--- src/rtl/div_unit.sv ---
// Multi-cycle signed restoring divider (DIV); DIVU added when DIV_UNSIGNED_EN is defined.
// Latency: start sampled at edge N, hi/lo valid with done at edge N+WIDTH+1.
// Backpressure: none; start is ignored while busy, div_zero pulses instead of a result for b==0.
module div_unit #(
    parameter int WIDTH = 32
) (
    input  logic             clock,
    input  logic             reset,
    input  logic             start,
    input  logic [WIDTH-1:0] a,
    input  logic [WIDTH-1:0] b,
`ifdef DIV_UNSIGNED_EN
    input  logic             div_unsigned,
`endif
    output logic [WIDTH-1:0] hi,
    output logic [WIDTH-1:0] lo,
    output logic             busy,
    output logic             done,
    output logic             div_zero
);

    localparam int CW = $clog2(WIDTH + 1);

    typedef enum logic [1:0] {IDLE, RUN, FIX} state_t;

    state_t            state_q, state_d;
    logic [CW-1:0]     cnt_q, cnt_d;
    logic [WIDTH-1:0]  rem_q, rem_d;
    logic [WIDTH-1:0]  quo_q, quo_d;
    logic [WIDTH-1:0]  dvs_q, dvs_d;
    logic              neg_quo_q, neg_quo_d;
    logic              neg_rem_q, neg_rem_d;
    logic [WIDTH-1:0]  hi_q, hi_d;
    logic [WIDTH-1:0]  lo_q, lo_d;
    logic              busy_q, busy_d;
    logic              done_q, done_d;
    logic              dz_q, dz_d;

    logic              is_unsigned;
    logic [WIDTH-1:0]  abs_a, abs_b;
    logic [WIDTH:0]    rem_shift, diff;

`ifdef DIV_UNSIGNED_EN
    assign is_unsigned = div_unsigned;
`else
    assign is_unsigned = 1'b0;
`endif

    // Magnitudes are exact in WIDTH unsigned bits, including the most negative value.
    assign abs_a = (a[WIDTH-1] && !is_unsigned) ? -a : a;
    assign abs_b = (b[WIDTH-1] && !is_unsigned) ? -b : b;

    // One extra bit keeps the compare correct for divisors at or above 2^(WIDTH-1).
    assign rem_shift = {rem_q, quo_q[WIDTH-1]};
    assign diff      = rem_shift - {1'b0, dvs_q};

    always_comb begin
        state_d   = state_q;
        cnt_d     = cnt_q;
        rem_d     = rem_q;
        quo_d     = quo_q;
        dvs_d     = dvs_q;
        neg_quo_d = neg_quo_q;
        neg_rem_d = neg_rem_q;
        hi_d      = hi_q;
        lo_d      = lo_q;
        busy_d    = busy_q;
        done_d    = 1'b0;
        dz_d      = 1'b0;

        case (state_q)
            IDLE: begin
                if (start) begin
                    if (b == '0) begin
                        dz_d = 1'b1;
                    end else begin
                        quo_d     = abs_a;
                        dvs_d     = abs_b;
                        rem_d     = '0;
                        neg_quo_d = !is_unsigned && (a[WIDTH-1] ^ b[WIDTH-1]);
                        neg_rem_d = !is_unsigned && a[WIDTH-1];
                        cnt_d     = CW'(WIDTH);
                        busy_d    = 1'b1;
                        state_d   = RUN;
                    end
                end
            end
            RUN: begin
                if (!diff[WIDTH]) begin
                    rem_d = diff[WIDTH-1:0];
                    quo_d = {quo_q[WIDTH-2:0], 1'b1};
                end else begin
                    rem_d = rem_shift[WIDTH-1:0];
                    quo_d = {quo_q[WIDTH-2:0], 1'b0};
                end
                cnt_d = cnt_q - CW'(1);
                if (cnt_q == CW'(1)) begin
                    state_d = FIX;
                end
            end
            FIX: begin
                lo_d    = neg_quo_q ? -quo_q : quo_q;
                hi_d    = neg_rem_q ? -rem_q : rem_q;
                done_d  = 1'b1;
                busy_d  = 1'b0;
                state_d = IDLE;
            end
            default: begin
                state_d = IDLE;
                busy_d  = 1'b0;
            end
        endcase
    end

    always_ff @(posedge clock) begin
        if (!reset) begin
            state_q   <= IDLE;
            cnt_q     <= '0;
            rem_q     <= '0;
            quo_q     <= '0;
            dvs_q     <= '0;
            neg_quo_q <= 1'b0;
            neg_rem_q <= 1'b0;
            hi_q      <= '0;
            lo_q      <= '0;
            busy_q    <= 1'b0;
            done_q    <= 1'b0;
            dz_q      <= 1'b0;
        end else begin
            state_q   <= state_d;
            cnt_q     <= cnt_d;
            rem_q     <= rem_d;
            quo_q     <= quo_d;
            dvs_q     <= dvs_d;
            neg_quo_q <= neg_quo_d;
            neg_rem_q <= neg_rem_d;
            hi_q      <= hi_d;
            lo_q      <= lo_d;
            busy_q    <= busy_d;
            done_q    <= done_d;
            dz_q      <= dz_d;
        end
    end

    assign hi       = hi_q;
    assign lo       = lo_q;
    assign busy     = busy_q;
    assign done     = done_q;
    assign div_zero = dz_q;

endmodule

--- config.mk ---
export PLATFORM = ihp-sg13g2
export DESIGN_NAME = div_unit
export DESIGN_NICKNAME = d
export VERILOG_FILES = /design/src/rtl/div_unit.sv
export SDC_FILE = /design/constraint.sdc
export NUM_CORES = 1
export LEC_CHECK = 0
export BUFFER_PORTS_ARGS = -buffer_cell sg13g2_buf_4
export CAP_MARGIN = 5
export CORE_MARGIN = 20
export CORE_UTILIZATION = 60
export CTS_BUF_LIST = sg13g2_buf_16
export CTS_CLUSTER_DIAMETER = 50
export DETAILED_ROUTE_END_ITERATION = 10
export HOLD_SLACK_MARGIN = 0.1
export PLACE_DENSITY = 0.82
export SLEW_MARGIN = 10
export SYNTH_ARGS = -nofsm -noshare
export SYNTH_HDL_FRONTEND = slang
export SYNTH_SLANG_ARGS = --single-unit
export TNS_END_PERCENT = 30
--- constraint.sdc ---
create_clock -name clock -period 3.2 [get_ports clock]
set_input_delay 0.32 -clock clock [delete_from_list [all_inputs] [get_ports clock]]
set_output_delay 0.32 -clock clock [all_outputs]
set_load 0.01 [all_outputs]
==> impl_metrics.json, run 1 <==
{
  "status": "finished with violations",
  "violations": "max-fanout violations",
  "synthTopCellsByCount": "nor2_1 (237), dfrbpq_1 (173), o21ai_1 (147), nand2_1 (133), a21oi_1 (126)",
  "first_global_vias": 11048,
  "synth.mux.area_fraction_pct": 0.253,
  "yosys.area.top_type": "dfrbpq_1",
  "synth.most_common_cell": "nor2_1",
  "synth_area_leaders": "dfrbpq_1 (39%), xnor2_1 (8.2%), nor2_1 (8.0%), o21ai_1 (6.2%), a21oi_1 (5.3%)",
  "synth_comb_area_leader": "simple AND/OR/NAND/NOR gates",
  "metal4_length_um": 1830,
  "synth_xor_area_share_pct": 11.7,
  "io_buffers": 133,
  "drv_fanout": 1,
  "cts_resized": 0,
  "cp_max_fo": 5,
  "dieHeight_um": 229,
  "postLayoutCellArea_um2": 26700,
  "finalWeightedCongestion": 0.508,
  "cts.clk_slew.worst_paths_ns": 0.02,
  "wire_per_inst_um": 23.9,
  "row_count": 49,
  "hold_path.class": "in2reg",
  "route.detailed.drc": 0,
  "seqPwrFrac_pct": 45.6,
  "core_area_um2": 35000,
  "cts_hold_buf": 0,
  "fmax_mhz": 368,
  "antenna_cells": 0,
  "tightest_slew_ns": 0.410,
  "cts_buffers": 49,
  "drt-pass1-iter-count": 5,
  "grt_max_degree": 17,
  "antenna_found_initial": 0,
  "syn_to_final_growth_pct": 23.9,
  "p_sw_mw": 1.31,
  "setup_tns_ns": 0,
  "hold_viol_final": 0,
  "cts_tree": "built",
  "p_clk_share_pct": 44.8,
  "via_per_inst": 5.84,
  "final_net_count": 1963,
  "final_util_pct": 76.2,
  "wl_metal3_um": 19200,
  "crit_path_end_kind": "flip-flop",
  "rsz0062_at_grt": "false",
  "grt.total_usage_pct": 11.5,
  "comb_power_share_pct": 9.6,
  "ys_warn_count": 1,
  "dieArea_um2": 52700,
  "worstSkewPairLatency_ns": 0.29,
  "worstPathArrival_ns": 2.88,
  "synth_area_um2": 21500,
  "power.internal_mw": 5.56,
  "wl_metal2_um": 24500,
  "first_iter_violations": 548,
  "num-fill-cells": 1554,
  "yosysTopAreaCellShare_pct": 39.3,
  "final.setup_skew_ns": 0.00631,
  "synth-seq-cells": 173,
  "ios": 134,
  "ir_drop_mv": 7.50,
  "htreeDepth": 5,
  "cts_setup_buffers": 0,
  "synthFlopType": "dfrbpq_1",
  "grt_pass1_wl_um": 72000,
  "dp.cells": 1845,
  "dpl.hpwl_um": 35300,
  "via_count": 11128,
  "p_per_area_nw_per_um2": 257,
  "critPathKind": "reg2reg",
  "synth_simple_gate_area_share_pct": 28.6,
  "die_w_um": 229,
  "relSlewSlack_pct": 83.6,
  "setup_violations": 0,
  "cap_violations": 0,
  "avgSynthCellArea_um2": 13.8,
  "ys_seq_area_share_pct": 39.3,
  "synth_compound_area_share_pct": 13.2,
  "placed_cell_area_um2": 24400,
  "cp_data_required_time_ns": 3.36,
  "clockBufferDepth": 3,
  "swShare_pct": 19.1,
  "postRouteAntennaNets": 0,
  "period_minus_slack_ns": 2.72,
  "min_period_over_period_pct": 85.0,
  "final_cells": 1907,
  "hold_slack_ns": 0.231,
  "drive_gt1_share_pct": 10.5,
  "start_util_pct": 61.5,
  "nWellTaps": 0,
  "p_leak_nw": 707,
  "wl_um": 45600,
  "grt-ovfl-total": 0,
  "maxSlewViolCount": 0,
  "worstSetupStartpointType": "flip-flop",
  "clkSinkCount": 173,
  "syn_inst": 1558,
  "clockRootBuffer": "buf_16",
  "ys_types": 35
}
-- kinds of logic after synthesis --
kind of cell    Yosys count
buf+inv                 192
simple gates            715
compound gates          301
xor+xnor                173
other cells               1
mux                       3
flops                   173
-- sequential cells by signal (all words and copies together) (netlist names) --
name and cells:
div_zero 1, done 1, neg_quo_q 1, rem_q 32
dvs_q 32, busy 1, neg_rem_q 1, quo_q 32
cnt_q 6, lo 32, state_q 2, hi 32
-- stage by stage --
step / power, mW / worst slack [ns]
global placement: 3.77 / 0.446
global route: 7.06 / 0.278
finish: 6.87 / 0.480
floorplan: 3.60 / 0.870
detailed placement: 3.79 / 0.279
CTS: 6.86 / 0.515
-- power groups by stage --
| stage | logic [mW] | registers, mW | clock network [mW] |
|---|---|---|---|
| after floorplan | 0.492 | 3.11 | 0 |
| after global placement | 0.623 | 3.15 | 0 |
| after detailed placement | 0.640 | 3.15 | 0 |
| after CTS | 0.649 | 3.13 | 3.08 |
| after global routing | 0.733 | 3.14 | 3.18 |
| final | 0.660 | 3.13 | 3.08 |
-- cells in the final DEF (no fill, tap or decap), drive strengths merged, types with 64 or more instances in the layout --
cell type,count
a21oi,127
buf,305
dfrbpq,173
inv,64
nand2,133
nor2,239
nor3,89
o21ai,147
tiehi,173
xnor2,121
-- area by class of cell --
cell class,count,area [µm²],area share (%)
Clock buffer,49,2220,8.32
Clock inverter,13,70.8,0.265
Inverter,51,278,1.04
Multi-Input combinational cell,1192,11600,43.3
Sequential cell,173,8480,31.7
Tie cell,173,1260,4.70
Timing Repair Buffer,256,2830,10.6
-- final timing paths --
kind              cells past startpoint  startpoint  endpoint  slack, ns
hold / removal                        3        a[0]  quo_q[0]       0.23
setup / recovery                     13    rem_q[0]    hi[31]       0.48
setup reg to reg                     13    rem_q[0]    hi[31]       0.48
hold reg to reg                       2      lo[27]    lo[27]       0.30
-- worst max-delay path: stages, from the launching register on --
cell and delay, ns:
dfrbpq_1 0.21, buf_1 0.14, or4_1 0.27, or4_1 0.23, nor4_2 0.16, nand3_1 0.30
nor4_2 0.27, nand3b_1 0.19, nor3_1 0.21, and4_1 0.22, inv_1 0.04, o21ai_1 0.10
xor2_1 0.19, o21ai_1 0.09
-- per-layer routing --
metal | GRT usage [%] | share of wire [%] | up-vias
Metal4 | 0.0923 | 4.0 | 5
Metal1 | - | - | 5786
Metal2 | 29.9 | 54 | 4997
Metal5 | 0 | 0.059 | -
Metal3 | 17.4 | 42 | 340
No activity file was read; power rests on OpenSTA's default activity.
==> inputs of run 2 (changes only) <==
CTS_BUF_LIST = sg13g2_buf_8   (was sg13g2_buf_16)
GPL_ROUTABILITY_DRIVEN = 0   (was default)
==> run 2 against run 1 <==
Net effect: register-to-register slack gained 0.02 ns; largest power group unchanged; the run still ends with max-fanout violations unresolved; largest cell class unchanged; worst setup slack gained 0.022 ns; clock power shrank 42%; worst hold slack lost 0.020 ns; via count shrank 1.9%; count of clock-buffer cells in the layout is the same; flip-flop and latch count is the same; critical endpoint unchanged; fmax grew 0.82%; die area is the same; final area shrank 4.0%; sequential power is essentially flat; sequential share of layout area grew 1.3 points.
==> impl_metrics.json, run 2 (synthesis gave the netlist of run 1 again) <==
{
  "final_cells": 1907,
  "r2r-start": "rem_q[0]",
  "cts_buffers": 49,
  "die_w_um": 229,
  "grt-ovfl-total": 0,
  "grt_max_degree": 17,
  "core_area_um2": 35000,
  "p_leak_nw": 729,
  "cap_violations": 0,
  "final_common_cell": "nor2_1",
  "multi_input_area_um2": 11600,
  "final.setup_skew_ns": 0.00832,
  "relSlewSlack_pct": 85.1,
  "regArea_um2": 8480,
  "worstSkewPairLatency_ns": 0.31,
  "setup_violations": 0,
  "final_util_pct": 73.2,
  "final_cell_mix": "nor2_1 (237), dfrbpq_1 (173), tiehi (173)",
  "grt.total_usage_pct": 11.2,
  "place_ws_ns": 0.279,
  "maxSlewViolCount": 0,
  "dieArea_um2": 52700,
  "ir_drop_mv": 10.1,
  "cp_data_required_time_ns": 3.38,
  "postLayoutCellArea_um2": 25600,
  "min_period_over_period_pct": 84.3,
  "setup_tns_ns": 0,
  "crit_path_end_kind": "flip-flop",
  "postRouteAntennaNets": 0,
  "row_count": 49,
  "via_count": 10920,
  "startpoint": "rem_q[0]",
  "fin_ws_ns": 0.502,
  "start_util_pct": 61.5,
  "via_per_inst": 5.73,
  "p_total_mw": 5.57,
  "rrSetupSlack_ns": 0.50,
  "dieHeight_um": 229,
  "cts_setup_buffers": 0,
  "clkSinkCount": 173,
  "critPathKind": "reg2reg",
  "drive_gt1_share_pct": 10.5,
  "cts_tree": "built",
  "wire_per_inst_um": 23.2,
  "route.detailed.drc": 0,
  "clockRootBuffer": "buf_8",
  "dp.cells": 1845,
  "hold_path.class": "in2reg",
  "fmax_mhz": 371,
  "worstSetupStartpointType": "flip-flop",
  "cts.clk_slew.worst_paths_ns": 0.03,
  "cp_max_fo": 5,
  "final_net_count": 1963,
  "antenna_found_initial": 0,
  "cts_hold_buf": 0,
  "htreeDepth": 5,
  "hp-start": "reset",
  "ios": 134,
  "grt_pass1_wl_um": 70500,
  "io_buffers": 133,
  "drt-pass1-iter-count": 4,
  "violations": "max-fanout violations",
  "placed_cell_area_um2": 24400,
  "worstPathArrival_ns": 2.88,
  "dpl.hpwl_um": 35300,
  "syn_to_final_growth_pct": 19.0,
  "antenna_cells": 0,
  "drv_fanout": 1,
  "hold_viol_final": 0,
  "hold_slack_ns": 0.211,
  "nWellTaps": 0,
  "wl_um": 44200,
  "rsz0062_at_grt": "false",
  "period_minus_slack_ns": 2.70,
  "clockBufferDepth": 3,
  "num-fill-cells": 1693,
  "first_global_vias": 11069,
  "status": "finished with violations",
  "p_per_area_nw_per_um2": 217,
  "tightest_slew_ns": 0.374,
  "first_iter_violations": 632,
  "cts_resized": 0
}
## run 2: final timing paths
path / end / depth (start not counted)
worst min register to register: lo[27] / 2
worst max register to register: hi[31] / 13
worst min-delay path: hi[29] / 3
worst max-delay path: hi[31] / 13
## run 2: power by group
| group | switching (mW) | total (mW) | internal [mW] |
|---|---|---|---|
| Clock | 0.651 | 1.78 | 1.13 |
| Sequential | 0.0807 | 3.13 | 3.05 |
| Combinational | 0.376 | 0.655 | 0.279 |
| Total | 1.11 | 5.57 | 4.46 |
## run 2: worst max-delay path, stage by stage (launching register included)
cell and delay, ns:
dfrbpq_1 0.21, buf_1 0.14, or4_1 0.26, or4_1 0.22
nor4_2 0.16, nand3_1 0.29, nor4_2 0.26, nand3b_1 0.19
nor3_1 0.21, and4_1 0.22, inv_1 0.04, o21ai_1 0.10
xor2_1 0.19, o21ai_1 0.09
## run 2: layout make-up
type | instances | share of cell area [%]
Clock buffer | 49 | 4.51
Clock inverter | 13 | 0.276
Inverter | 51 | 1.08
Multi-Input combinational cell | 1192 | 45.1
Sequential cell | 173 | 33.1
Tie cell | 173 | 4.90
Timing Repair Buffer | 256 | 11.0
## run 2: layer usage
layer   share of wire [%]  track usage [%]  wire length [µm]
Metal3                 43             17.4             19100
Metal2                 54             28.6             23900
Metal5                  0                0                 0
Metal4                2.8           0.0755              1250
==> inputs of run 3 (changes only) <==
CORE_UTILIZATION = 55   (was 60)
PLACE_DENSITY = 0.79   (was 0.82)
clock period = 2.4 ns   (was 3.2 ns; I/O delays follow)
==> run 3 against run 2 <==
Net effect: the flow still finishes with violations (max-fanout violations); flip-flop and latch count unchanged; combinational power up 43%; final cell count rose by 3.8%; highest routed layer unchanged.
==> impl_metrics.json, run 3 (synthesis gave the netlist of run 1 again) <==
{
  "status": "finished with violations",
  "violations": "max-fanout violations",
  "hold_path.class": "in2reg",
  "fmax_mhz": 429,
  "place_ws_ns": -0.154,
  "period_minus_slack_ns": 2.33,
  "relSlewSlack_pct": 81.3,
  "grt.total_usage_pct": 10.5,
  "clkSinkCount": 173,
  "setup_tns_ns": 0,
  "ir_drop_mv": 4.45,
  "cts_buffers": 49,
  "dieHeight_um": 238,
  "fin_ws_ns": 0.0697,
  "via_per_inst": 5.66,
  "min_path_cells": 3,
  "antenna_cells": 0,
  "reg2regPathDepth": 13,
  "p_leak_nw": 873,
  "drv_fanout": 1,
  "final.setup_skew_ns": 0.00916,
  "num-fill-cells": 1910,
  "row_count": 51,
  "setup_violations": 0,
  "grt-ovfl-total": 0,
  "wl_metal3_um": 19400,
  "drt-pass1-iter-count": 4,
  "drive_gt1_share_pct": 12.1,
  "postRouteAntennaNets": 0,
  "via_count": 11205,
  "grt_max_degree": 17,
  "dieArea_um2": 56600,
  "wire_per_inst_um": 23.1,
  "min_period_over_period_pct": 97.1,
  "p_total_mw": 7.49,
  "clockBufferDepth": 3,
  "tightest_slew_ns": 0.468,
  "hp-start": "b[0]",
  "final_net_count": 2035,
  "wl_metal2_um": 24700,
  "cts_tree": "built",
  "worstSetupStartpointType": "flip-flop",
  "cp_max_fo": 4,
  "clockRootBuffer": "buf_8",
  "core_area_um2": 38000,
  "nWellTaps": 0,
  "route.detailed.drc": 0,
  "hold_viol_final": 0,
  "final_cell_mix": "nor2_1 (237), tiehi (173), buf_1 (172)",
  "metal4_length_um": 1640,
  "multi_input_area_um2": 11700,
  "cp_data_required_time_ns": 2.58,
  "r2r_end": "hi[31]",
  "rsz0062_at_grt": "true",
  "regArea_um2": 8480,
  "io_buffers": 133,
  "top_layer_used": "Metal4",
  "critPathKind": "reg2reg",
  "holdPathEnd": "dvs_q[0]",
  "first_global_vias": 11203,
  "crit_path_end_kind": "flip-flop",
  "r2r-start": "rem_q[1]",
  "start_util_pct": 56.6,
  "worstSkewPairLatency_ns": 0.31,
  "hold_slack_ns": 0.162,
  "maxSlewViolCount": 0,
  "dp.cells": 1907,
  "final_common_cell": "nor2_1",
  "cts_hold_buf": 0,
  "grt_pass1_wl_um": 72700,
  "syn_to_final_growth_pct": 22.6,
  "wl_um": 45700,
  "ios": 134,
  "cts.clk_slew.worst_paths_ns": 0.03,
  "die_w_um": 238,
  "p_per_area_nw_per_um2": 284,
  "rrSetupSlack_ns": 0.07,
  "worstPathArrival_ns": 2.51,
  "first_iter_violations": 576,
  "htreeDepth": 5,
  "cap_violations": 0,
  "dpl.hpwl_um": 36800,
  "final_cells": 1979,
  "antenna_found_initial": 0
}
## run 3: changes by cell type in the layout (fill, tap and decap cells not counted), moves of 7 or more
cell    delta
buf_4      +9
buf_2      +7
buf_1     +54
nor3_2    +11
nor3_1    -11
## run 3: layer usage
metal	up-vias	GRT usage (%)
Metal2	5001	26.9
Metal5	-	0
Metal1	5939	-
Metal3	265	16.3
Metal4	0	0.107
## run 3: metrics by stage
stage	utilization, %	instance area [µm²]
final	69.4	26400
after global routing	69.4	26400
after floorplan	-	22800
after detailed placement	65.6	25000
after global placement	65.6	25000
after CTS	68.9	26200
## run 3: what timing repair did
action                     CTS  global route
gates resized for setup      0            26
hold endpoints to repair     0             0
setup endpoints to repair    0            38
setup buffers                0            10
## run 3: where the power goes
group | internal, mW | switching, mW | total, mW
Clock | 1.51 | 0.891 | 2.40
Combinational | 0.402 | 0.534 | 0.936
Sequential | 4.06 | 0.0915 | 4.15
## run 3: how the worst max path moves through the flow
| stage | from | cells past startpoint | to | slack, ns |
|---|---|---|---|---|
| after detailed placement | b[0] | 15 | quo_q[7] | -0.15 |
| after CTS | rem_q[0] | 13 | hi[31] | 0.07 |
| final | rem_q[1] | 13 | hi[31] | 0.07 |
| after global placement | b[0] | 15 | quo_q[6] | -0.006 |
| after global routing | rem_q[0] | 13 | hi[31] | -0.08 |
| after floorplan | a[1] | 15 | quo_q[30] | 0.15 |
## run 3: worst max-delay path, stage by stage (launching register included)
cell and delay (ns):
dfrbpq_2 0.19, or4_1 0.23, or4_1 0.24, nor4_2 0.19
nand3_1 0.11, buf_2 0.11, nor4_2 0.14, nand3b_1 0.19
nor3_2 0.13, and4_1 0.19, inv_2 0.04, o21ai_1 0.11
xor2_1 0.22, o21ai_1 0.10
## run 3: cell type report
cell class | count | area share, %
flip-flops and latches | 173 | 32.1
multi-input cells | 1192 | 44.3
clock inverters | 13 | 0.268
clock buffers | 49 | 4.38
tie cells | 173 | 4.76
repair buffers | 328 | 13.1
inverters | 51 | 1.06
